==> src/rtl/div_sched_pkg.sv <==
// rtl/div_sched_pkg.sv - shared types and constants for the divider scheduler
package div_sched_pkg;

    // Operand and quotient widths of the shared divider
    localparam int OPW = 16;
    localparam int QW  = 8;

    // Quotient returned on timeout or rejected zero divisor
    localparam logic [QW-1:0] ERR_QUOT = 8'hFF;

    // Scheduler FSM encoding
    typedef enum logic [1:0] {
        ST_IDLE  = 2'd0,
        ST_ISSUE = 2'd1,
        ST_WAIT  = 2'd2,
        ST_RESP  = 2'd3
    } state_t;

endpackage

==> src/rtl/div_rr_arb.sv <==
// rtl/div_rr_arb.sv - round-robin selector, search starts one past the pointer
module div_rr_arb #(
    parameter int NREQ = 4,
    parameter int PW   = 2
) (
    input  logic [NREQ-1:0] req,
    input  logic [PW-1:0]   ptr,
    output logic [NREQ-1:0] grant,
    output logic            valid
);

    // Lowest requester above the pointer wins; otherwise wrap to the lowest at or below it
    always_comb begin
        grant = '0;
        valid = 1'b0;
        for (int i = 0; i < NREQ; i++) begin
            if (!valid && req[i] && (i > int'(ptr))) begin
                grant[i] = 1'b1;
                valid    = 1'b1;
            end
        end
        for (int i = 0; i < NREQ; i++) begin
            if (!valid && req[i] && (i <= int'(ptr))) begin
                grant[i] = 1'b1;
                valid    = 1'b1;
            end
        end
    end

endmodule

==> src/rtl/div_sched.sv <==
// rtl/div_sched.sv - shares one divider among NREQ requesters; DIV_SCHED_ZERO_CHK_EN short-circuits zero divisors
module div_sched
    import div_sched_pkg::*;
#(
    parameter int NREQ    = 4,
    parameter int TIMEOUT = 32
) (
    input  logic                clk,
    input  logic                reset,
    input  logic [NREQ-1:0]     req,
    input  logic [OPW*NREQ-1:0] req_dividend,
    input  logic [OPW*NREQ-1:0] req_divisor,
    output logic [NREQ-1:0]     gnt,
    output logic [NREQ-1:0]     rsp_valid,
    output logic [QW-1:0]       rsp_quotient,
    output logic                rsp_err,
    output logic                div_en,
    output logic [OPW-1:0]      div_dividend,
    output logic [OPW-1:0]      div_divisor,
    input  logic [QW-1:0]       div_quotient,
    input  logic                div_done
);

    localparam int PW = (NREQ > 1) ? $clog2(NREQ) : 1;
    localparam int CW = $clog2(TIMEOUT + 1);
    localparam logic [CW-1:0] TMAX = CW'(TIMEOUT);
    localparam logic [PW-1:0] PTR_RST = PW'(NREQ - 1);

    state_t          state;
    logic [PW-1:0]   ptr;
    logic [CW-1:0]   cnt;
    logic [NREQ-1:0] owner;
    logic [QW-1:0]   res_q;
    logic            res_err;

    logic [NREQ-1:0] arb_grant;
    logic            arb_valid;
    logic [PW-1:0]   win_idx;
    logic [OPW-1:0]  sel_dividend;
    logic [OPW-1:0]  sel_divisor;

    div_rr_arb #(
        .NREQ (NREQ),
        .PW   (PW)
    ) u_arb (
        .req   (req),
        .ptr   (ptr),
        .grant (arb_grant),
        .valid (arb_valid)
    );

    // Encode the one-hot winner and mux its operand slices
    always_comb begin
        win_idx      = '0;
        sel_dividend = '0;
        sel_divisor  = '0;
        for (int i = 0; i < NREQ; i++) begin
            if (arb_grant[i]) begin
                win_idx      = PW'(i);
                sel_dividend = req_dividend[OPW*i +: OPW];
                sel_divisor  = req_divisor[OPW*i +: OPW];
            end
        end
    end

    // Scheduler FSM; every output is a registered pulse or a held operand
    always_ff @(posedge clk) begin
        if (!reset) begin
            state        <= ST_IDLE;
            ptr          <= PTR_RST;
            cnt          <= '0;
            owner        <= '0;
            res_q        <= '0;
            res_err      <= 1'b0;
            gnt          <= '0;
            rsp_valid    <= '0;
            rsp_quotient <= '0;
            rsp_err      <= 1'b0;
            div_en       <= 1'b0;
            div_dividend <= '0;
            div_divisor  <= '0;
        end else begin
            gnt          <= '0;
            rsp_valid    <= '0;
            rsp_quotient <= '0;
            rsp_err      <= 1'b0;
            div_en       <= 1'b0;
            case (state)
                ST_IDLE: begin
                    if (arb_valid) begin
                        gnt          <= arb_grant;
                        owner        <= arb_grant;
                        ptr          <= win_idx;
                        div_dividend <= sel_dividend;
                        div_divisor  <= sel_divisor;
`ifdef DIV_SCHED_ZERO_CHK_EN
                        if (sel_divisor == '0) begin
                            res_q   <= ERR_QUOT;
                            res_err <= 1'b1;
                            state   <= ST_RESP;
                        end else begin
                            state   <= ST_ISSUE;
                        end
`else
                        state        <= ST_ISSUE;
`endif
                    end
                end
                ST_ISSUE: begin
                    div_en <= 1'b1;
                    cnt    <= '0;
                    state  <= ST_WAIT;
                end
                ST_WAIT: begin
                    // done wins over a timeout landing in the same cycle
                    if (div_done) begin
                        res_q   <= div_quotient;
                        res_err <= 1'b0;
                        state   <= ST_RESP;
                    end else if (cnt == TMAX) begin
                        res_q   <= ERR_QUOT;
                        res_err <= 1'b1;
                        state   <= ST_RESP;
                    end else begin
                        cnt <= cnt + 1'b1;
                    end
                end
                ST_RESP: begin
                    rsp_valid    <= owner;
                    rsp_quotient <= res_q;
                    rsp_err      <= res_err;
                    state        <= ST_IDLE;
                end
                default: state <= ST_IDLE;
            endcase
        end
    end

endmodule
==> config.mk <==
export PLATFORM = asap7
export DESIGN_NAME = div_sched
export DESIGN_NICKNAME = d
export VERILOG_FILES = /design/src/rtl/div_sched_pkg.sv /design/src/rtl/div_rr_arb.sv /design/src/rtl/div_sched.sv
export SDC_FILE = /design/constraint.sdc
export NUM_CORES = 1
export LEC_CHECK = 0
export BUFFER_PORTS_ARGS = -buffer_cell BUFx2_ASAP7_75t_R
export CAP_MARGIN = 5
export CORE_ASPECT_RATIO = 0.7
export CORE_MARGIN = 3
export CORE_UTILIZATION = 40
export CORNER = WC
export DETAILED_ROUTE_END_ITERATION = 10
export GPL_TIMING_DRIVEN = 0
export PLACE_DENSITY_LB_ADDON = 0.1
export REMOVE_ABC_BUFFERS = 1
export SLEW_MARGIN = 10
export SYNTH_ARGS = -nofsm -noshare
export SYNTH_HDL_FRONTEND = slang
export SYNTH_SLANG_ARGS = --single-unit
==> constraint.sdc <==
# times in ps, capacitances in fF
create_clock -name clk -period 550 [get_ports clk]
set_clock_uncertainty 10 [all_clocks]
set_input_delay 55 -clock clk [delete_from_list [all_inputs] [get_ports clk]]
set_output_delay 55 -clock clk [all_outputs]
set_load 1 [all_outputs]
==> metrics.csv, run 1 <==
stage,metric,value,unit
run_status,outcome,"finished, final reports clean",
timing,finalCritPeriodShare,84.6,%
setup_path,r2r-start,ptr[1],
floorplan,rows,36,
logic_synthesis,syn_area_per_cell,0.122,um2
setup_path,cp.required,610,ps
global_routing,gr-usage-all-layers,6.47,%
global_routing,grt_start_max_net_pins,27,
routing,wl_per_cell,2.32,um
floorplan,ios,193,
clock_network,clk_latency,93,ps
setup_path,reg2reg_slack,84,ps
routing,drt_pass1_iterations,4,
floorplan,core,140,um2
clock_network,numClockSinks,73,
timing,rsz0062_at_grt,no,
job,cap_violations,0,
final_layout,n_antenna_cell,0,
clock_network,cts_max_level,3,
setup_path,critPathKind,reg2reg,
timing,setup_viol,0,
final_layout,syn_to_final_growth,36.0,%
logic_synthesis,netlist_area,58.7,um2
setup_path,r2r_end,div_divisor[3],
floorplan,die_h,16.1,um
routing,num_vias,4872,
logic_synthesis,ys_ff_latch,73,
clock_network,cts_made_buffers,9,
timing,tightest_slew,226,ps
clock_network,cts_root_buf,BUFx4,
floorplan,die_x,20.5,um
setup_path,cp.arrival,526,ps
placement,dpl_worst_slack,88.9,ps
power,power.leakage,917,nW
placement,routabilityCongestion,0.534,
timing,fin_crit,466,ps
floorplan,start_util,41.9,%
routing,drtIter0Drc,95,
routing,vias_per_cell,6.31,
power,powerDensity,4670,mW/mm2
routing,routed_wl,1790,um
setup_path,critPathMaxFanout,15,
hold_path,worstHoldPathType,in2reg,
power,max-vdd-ir-drop,0.00196,V
setup_path,cp-start-kind,flip-flop,
global_routing,grt.overflow.total,0,
timing,hold_viol,0,
timing,fmax,2150,MHz
hold_path,hp-start,req_dividend[59],
routing,ant_nets,0,
clock_network,ctsResizeCount,0,
placement,port_buffers,192,
placement,dpl.hpwl,1480,um
setup_path,rr_worst_depth,7,
final_layout,postLayoutCoreUtil,56.9,%
timing,maxSlewHeadroom,29.3,%
logic_synthesis,syn_inst,480,
hold_path,whs_path_depth,4,
setup_path,cp-end-kind,flip-flop,
final_layout,drive_gt1_share,47.6,%
setup_path,cp-startpoint,ptr[1],
timing,layout_setup_ws,84.4,ps
clock_network,cts_tree,done,
clock_network,clk_pin_slew_worst_paths,38,ps
logic_synthesis,seq_area_frac_synth,36.3,%
logic_synthesis,ys_types,27,
clock_network,clockBufferDepth,2,
final_layout,layout.nets,838,
global_routing,grt_pass1_wl,2660,um
global_routing,grt_pass1_vias,4698,
routing,drc_errors,0,
timing,drv_slew,0,
floorplan,dieArea,330,um2
hold_path,hold_path_end,div_dividend[11],
logic_synthesis,yosysWarnings,1,
## cell type report
type,count,area (um2)
fillers,756,60.4
multi-input cells,203,26.9
flip-flops and latches,73,21.3
repair buffers,246,19.7
inverters,162,7.12
clock buffers,14,2.23
well taps,72,2.10
clock inverters,2,0.423
## kinds of logic after synthesis
kind of cell           share of synthesized area [%]
AO/OA/AOI/OAI                                   34.8
buffers and inverters                           18.0
flip-flops                                      36.3
AND/OR/NAND/NOR                                 11.0
## synth_stat cells (all sizes together)
cell    number  share of area (%)
NAND2       19                2.9
OR2          3               0.45
AO31         1               0.40
AO221        4               0.99
DFFHQN      73                 36
OA222       32                9.5
INV        162                 12
AOI221      32                 11
AND4         2               0.35
AOI21       35                7.0
AO21         3               0.45
AND2         6               0.89
NAND3        1               0.50
OA211       15                3.0
OA21         7                1.2
NOR3         1               0.27
AOI211       1               0.30
NOR2        21                3.1
OR3          3               0.45
AND3        10                1.5
BUF         42                5.9
OR4          3               0.52
OAI21        4               0.80
## critical path, stage by stage (launching register included)
cell and delay [ps]:
DFFHQNx1 120, INVx2 33, AO21x1 38, AO221x2 77, BUFx6f 47, BUFx6f 38
OA222x2 50, AOI221x1 23
## report_power, final
group / internal (W) / leakage, nW / switching (W)
Sequential: 0.000142 / 198 / 0.00000912
Clock: 0.0000646 / 46.3 / 0.0000462
Combinational: 0.0000582 / 673 / 0.0000518
## state kept, by name, summed over array words and instances (netlist names)
register      count
owner             4
ptr               2
gnt               4
div_dividend     16
rsp_err           1
state             2
res_q             8
div_en            1
div_divisor      16
rsp_valid         4
rsp_quotient      8
cnt               6
res_err           1
## cell usage in the layout, fill, tap and decap left out, types with 3 or more instances in the layout
cell type	instances
NAND2x1	18
OA211x2	15
BUFx10	7
OR4x1	3
OAI21x1	4
NOR2x1	21
BUFx2	232
BUFx4	9
AND2x2	6
AOI221x1	32
BUFx6f	3
DFFHQNx1	73
AO221x2	3
OA222x2	32
AOI21x1	35
OR2x2	3
INVx1	160
AO21x1	3
OA21x2	7
AND3x1	10
OR3x1	3
BUFx12	5
## what timing repair did
action	CTS	global route
hold endpoints to repair	40	0
setup buffers	0	0
hold buffers	40	0
## worst max-delay path by stage
stage                            endpoint  slack [ps]
after global routing      div_dividend[8]          67
after CTS                  div_divisor[3]          88
after global placement    rsp_quotient[6]        -122
final                      div_divisor[3]          84
after floorplan                  owner[0]          32
after detailed placement   div_divisor[0]          89
## per-stage QoR
step / cells / setup TNS, ps / area (um2) / total power (W) / hold slack [ps]
floorplan: 438 / 0 / 55.2 / 0.000223 / 35.9
global placement: 702 / -3759 / 71.3 / 0.000261 / 71.5
detailed placement: 716 / 0 / 74.2 / 0.000264 / 71.0
CTS: 772 / 0 / 79.8 / 0.000376 / 6.96
global route: 772 / 0 / 79.8 / 0.000386 / 5.42
finish: 772 / 0 / 79.8 / 0.000372 / 10.9
## layer usage
metal / up-vias / track usage (%) / wire length, um
M1: 2012 / - / -
M2: 2437 / 11.7 / 583
M3: 293 / 10.5 / 677
M4: 130 / 5.14 / 281
M5: 0 / 5.22 / 247
M6: 0 / 0 / 0
M7: - / 0 / 0
Power figures use the tool's default switching activity.
==> run 2, diff against run 1 <==
==> constraint.sdc (replaced) <==
# times in ps, capacitances in fF
create_clock -name clk -period 480 [get_ports clk]
set_clock_uncertainty 10 [all_clocks]
set_input_delay 48 -clock clk [delete_from_list [all_inputs] [get_ports clk]]
set_output_delay 48 -clock clk [all_outputs]
set_load 1 [all_outputs]
==> run 2 against run 1 <==
Against the previous run: clock power grew 14%; wire length grew 0.11%; sequential share of layout area shrank 0.12 points; cell count grew 0.65%; power grew 15%; count of clock-buffer cells in the layout is the same; setup slack lost 69 ps.
==> metrics.csv, run 2 (synthesized netlist as in run 1, its figures left out) <==
stage,metric,value,unit
setup_path,r2r-start,ptr[1],
power,netSwitchingFraction,28.8,%
final_layout,register_area,21.3,um2
clock_network,clk_pin_slew_worst_paths,38,ps
floorplan,die_x,20.5,um
clock_network,cts_max_level,3,
setup_path,critPathKind,reg2reg,
power,powerDensity,5330,mW/mm2
routing,num_vias,4881,
final_layout,drive_gt1_share,47.9,%
run_status,outcome,"finished, final reports clean",
timing,setup_viol,0,
setup_path,slowest_stage,DFFHQNx1,
timing,fin_crit,464,ps
routing,wl_m2,580,um
hold_path,whs_path_depth,4,
floorplan,ios,193,
clock_network,cts_root_buf,BUFx4,
floorplan,core,140,um2
power,max-vdd-ir-drop,0.00225,V
timing,maxSlewHeadroom,29.3,%
global_routing,gr-usage-all-layers,6.48,%
timing,rsz0062_at_grt,no,
setup_path,r2r_end,div_dividend[4],
power,p_clk_share,29.7,%
clock_network,cts_tree,done,
final_layout,n_antenna_cell,0,
global_routing,grt.overflow.total,0,
routing,drc_errors,0,
global_routing,grt_pass1_wl,2660,um
hold_path,worstHoldPathType,in2reg,
routing,routed_wl,1790,um
timing,hold_viol,0,
final_layout,syn_to_final_growth,36.6,%
routing,drt_pass1_iterations,4,
setup_path,cp.arrival,525,ps
power,p_sw,0.000123,W
setup_path,cp-end-kind,flip-flop,
setup_path,cp-start-kind,flip-flop,
routing,vias_per_cell,6.28,
setup_path,reg2reg_slack,16,ps
clock_network,clk_latency,93,ps
job,cap_violations,0,
timing,drv_slew,0,
placement,routabilityCongestion,0.534,
timing,tightest_slew,226,ps
timing,fmax,2150,MHz
final_layout,multi_input_area,26.9,um2
floorplan,rows,36,
power,power_frac_seq,40.5,%
routing,routed-wl-m4,282,um
setup_path,critPathMaxFanout,18,
power,power.total,0.000427,W
routing,ant_nets,0,
routing,drtIter0Drc,100,
routing,wl_m3,683,um
power,internal-power,0.000303,W
hold_path,hold_path_end,div_dividend[7],
setup_path,slowest_delay,120,ps
final_layout,layout_common_cells,"BUFx2 (237), INVx1 (160), DFFHQNx1 (73)",
hold_path,hp-start,req_dividend[55],
setup_path,worstPathCellList,INVx2 > AO21x1 > AO221x2 > BUFx10 > OA222x2 > AOI221x1,
final_layout,layout.nets,843,
floorplan,start_util,41.9,%
setup_path,rr_worst_depth,6,
power,power.leakage,922,nW
placement,port_buffers,192,
routing,wl_per_cell,2.31,um
clock_network,numClockSinks,73,
final_layout,layout_commonest_cell,BUFx2,
placement,dpl.hpwl,1480,um
floorplan,dieArea,330,um2
global_routing,grt_pass1_vias,4710,
timing,finalCritPeriodShare,96.7,%
clock_network,clockBufferDepth,2,
setup_path,cp.required,540,ps
final_layout,reg.largest.list,"div_dividend x16, div_divisor x16",
clock_network,cts_made_buffers,9,
global_routing,grt_start_max_net_pins,27,
timing,hold-worst-slack,4.51,ps
floorplan,die_h,16.1,um
power,p_comb_share,29.8,%
final_layout,filler_cell_count,758,
[run 2: worst max-delay path by stage]
| stage | start | to | slack [ps] | cells after the start |
|---|---|---|---|---|
| global placement | reset | rsp_quotient[6] | -185 | 4 |
| floorplan | req[1] | owner[0] | -31 | 4 |
| detailed placement | req[1] | div_divisor[0] | 26 | 9 |
| finish | ptr[1] | div_dividend[4] | 16 | 6 |
| CTS | ptr[1] | div_divisor[3] | 18 | 7 |
| global route | ptr[1] | div_dividend[4] | 2 | 6 |
[run 2: per-layer routing]
metal	track usage, %	share of wire, %
M2	11.7	32
M3	10.5	38
M4	5.14	16
M5	5.22	14
M6	0	0
M7	0	0
[run 2: cell type report]
class | count | area share [%]
flip-flops and latches | 73 | 26.6
clock buffers | 14 | 2.78
repair buffers | 251 | 25.1
inverters | 162 | 8.88
well taps | 72 | 2.62
multi-input cells | 203 | 33.5
clock inverters | 2 | 0.528
[run 2: what timing repair did]
item,in CTS,in global routing
hold buffers,41,3
setup buffers,0,1
endpoints found under the hold margin,40,3
resized for setup,0,0
endpoints found under the setup margin,0,6
[run 2: power by group through the flow]
stage               sequential, W  clock (W)  combinational, W
global placement         0.000178          0          0.000120
CTS                      0.000173   0.000129          0.000129
detailed placement       0.000178          0          0.000124
floorplan                0.000177          0         0.0000782
finish                   0.000173   0.000127          0.000127
global route             0.000174   0.000133          0.000136
[run 2: stage by stage]
| stage | setup TNS, ps | cells | util [%] | cell area (um2) | setup WS [ps] |
|---|---|---|---|---|---|
| 2_1_floorplan | -833 | 438 | - | 55.2 | -30.5 |
| 3_3_place_gp | -7074 | 702 | 50.9 | 71.3 | -185 |
| 3_5_place_dp | 0 | 716 | 53.0 | 74.2 | 25.9 |
| 4_1_cts | 0 | 773 | 57.0 | 79.9 | 17.7 |
| 5_1_grt | 0 | 777 | 57.2 | 80.1 | 1.54 |
| 6_report | 0 | 777 | 57.2 | 80.1 | 15.7 |
[run 2: critical path: cells and delay by family, from the launching register on]
| family | cells | cell delay, ps |
|---|---|---|
| AO/OA/AOI/OAI | 4 | 206 |
| flip-flops | 1 | 120 |
| buffers and inverters | 2 | 94 |
==> run 3, diff against run 2 <==
--- a/config.mk
+++ b/config.mk
@@ -13,7 +13,7 @@
 export CORNER = WC
 export DETAILED_ROUTE_END_ITERATION = 10
 export GPL_TIMING_DRIVEN = 0
-export PLACE_DENSITY_LB_ADDON = 0.1
+export PLACE_DENSITY_LB_ADDON = 0.15
 export REMOVE_ABC_BUFFERS = 1
 export SLEW_MARGIN = 10
 export SYNTH_ARGS = -nofsm -noshare
==> run 3 against run 2 <==
Against the previous run: clock power fell by 13%; design area down 0.42%; critical path depth up 1; utilization fell by 0.24 points; sequential power about the same; sequential share of layout area grew 0.11 points; setup slack improved by 1.2 ps; non-clock buffer count up 2; maximum frequency increased by 0.25%.
==> metrics.csv, run 3 (synthesized netlist as in run 1, its figures left out) <==
stage,metric,value,unit
run_status,outcome,"finished, final reports clean",
timing,setup_viol,0,
setup_path,r2r_end,div_dividend[4],
clock_network,clk_pin_slew_worst_paths,39,ps
hold_path,worstHoldPathType,in2reg,
power,powerDensity,5150,mW/mm2
floorplan,die_x,20.5,um
setup_path,cp-end-kind,flip-flop,
timing,hold_viol,0,
placement,dpl.hpwl,1490,um
placement,port_buffers,192,
hold_path,hold_path_end,div_divisor[5],
global_routing,gr-usage-all-layers,6.47,%
timing,tns,0,ps
setup_path,cp-start-kind,flip-flop,
final_layout,drive_gt1_share,48.1,%
placement,routabilityCongestion,0.523,
routing,ant_nets,0,
final_layout,syn_to_final_growth,36.0,%
global_routing,grt_pass1_wl,2670,um
timing,maxSlewHeadroom,27.9,%
timing,hold-worst-slack,2.83,ps
timing,drv_slew,0,
final_layout,filler_cell_count,765,
setup_path,r2r-start,ptr[1],
hold_path,whs_path_depth,4,
hold_path,hp-start,req_divisor[53],
final_layout,reg.largest.list,"div_dividend x16, div_divisor x16",
setup_path,rr_worst_depth,7,
routing,drtIter0Drc,121,
clock_network,cts_tree,done,
floorplan,rows,36,
clock_network,clockBufferDepth,2,
power,power.leakage,913,nW
routing,wl_m2,637,um
setup_path,cp.required,546,ps
power,max-vdd-ir-drop,0.00166,V
floorplan,start_util,41.9,%
final_layout,n_antenna_cell,0,
setup_path,reg2reg_slack,17,ps
clock_network,cts_made_buffers,9,
placement,dpl_worst_slack,32.3,ps
routing,wl_per_cell,2.32,um
floorplan,dieArea,330,um2
final_layout,multi_input_area,26.9,um2
final_layout,layout_commonest_cell,BUFx2,
timing,fin_crit,463,ps
floorplan,core,140,um2
timing,finalCritPeriodShare,96.5,%
routing,routed-wl-m4,290,um
routing,num_vias,5084,
routing,drc_errors,0,
global_routing,grt_pass1_vias,4798,
final_layout,layout_common_cells,"BUFx2 (240), INVx1 (160), DFFHQNx1 (73)",
routing,highest_layer,M5,
routing,wl_m3,652,um
floorplan,ios,193,
final_layout,register_area,21.3,um2
clock_network,cts_max_level,3,
floorplan,die_h,16.1,um
global_routing,grt.overflow.total,0,
setup_path,critPathKind,reg2reg,
timing,tightest_slew,231,ps
routing,drt_pass1_iterations,4,
global_routing,grt_start_max_net_pins,27,
setup_path,cp.arrival,529,ps
routing,routed_wl,1810,um
clock_network,clk_latency,93,ps
final_layout,layout.nets,845,
clock_network,numClockSinks,73,
timing,layout_setup_ws,16.9,ps
routing,vias_per_cell,6.53,
job,cap_violations,0,
timing,fmax,2160,MHz
clock_network,ctsResizeCount,0,
timing,rsz0062_at_grt,no,
clock_network,cts_root_buf,BUFx4,
setup_path,critPathMaxFanout,22,
-- run 3: changes by cell type in the layout (fill, tap and decap cells not counted) --
| cell | previous run | this run |
|---|---|---|
| INVx5 | 1 | 2 |
| BUFx3 | 0 | 1 |
| BUFx24 | 2 | 1 |
| BUFx10 | 7 | 3 |
| INVx6 | 0 | 1 |
| BUFx4f | 2 | 0 |
| BUFx12 | 5 | 8 |
| BUFx2 | 237 | 240 |
| BUFx6f | 3 | 2 |
| INVx3 | 0 | 1 |
-- run 3: critical path, cell delays in order (launching register included) --
cell      delay, ps
DFFHQNx1        112
INVx2            30
AO21x1           37
AO221x2          82
BUFx12           64
OA222x2          53
AOI221x1         21
BUFx2            31
-- run 3: per-stage QoR --
stage          cells  total power [W]  util [%]  cell area (um2)
2_1_floorplan    438         0.000255         -             55.2
3_3_place_gp     702         0.000298      50.9             71.3
3_5_place_dp     714         0.000301      52.8             73.9
4_1_cts          775         0.000414      56.7             79.5
5_1_grt          779         0.000426      56.9             79.8
6_report         779         0.000411      56.9             79.8
-- run 3: final cells by class --
type                       instances  area share (%)
multi-input combinational        203            33.7
clock buffer                      11            1.95
clock inverter                     5           0.895
inverter                         162            8.91
sequential                        73            26.7
timing repair buffer             253            25.2
tap                               72            2.63
-- run 3: repair_timing --
action | 4_1_cts | 5_1_grt
endpoints found under the hold margin | 40 | 0
setup buffers | 0 | 4
endpoints found under the setup margin | 0 | 3
hold buffers | 45 | 0
-- run 3: how the worst max path moves through the flow --
stage | start | to | cells after the start
after global placement | reset | rsp_quotient[3] | 4
final | ptr[1] | div_dividend[4] | 7
after detailed placement | ptr[1] | div_dividend[6] | 6
after floorplan | req[1] | owner[0] | 4
after CTS | ptr[1] | div_dividend[4] | 7
after global routing | ptr[1] | div_dividend[4] | 7
-- run 3: report_power, final --
part	internal, W	switching (W)
Clock	0.0000549	0.0000554
Combinational	0.0000675	0.0000603
Sequential	0.000162	0.0000103
-- run 3: routing by layer --
| metal | track usage [%] | up-vias |
|---|---|---|
| M3 | 10.0 | 358 |
| M6 | 0 | 0 |
| M5 | 4.59 | 0 |
| M7 | 0 | - |
| M4 | 4.86 | 132 |
| M1 | - | 2026 |
| M2 | 13.0 | 2568 |
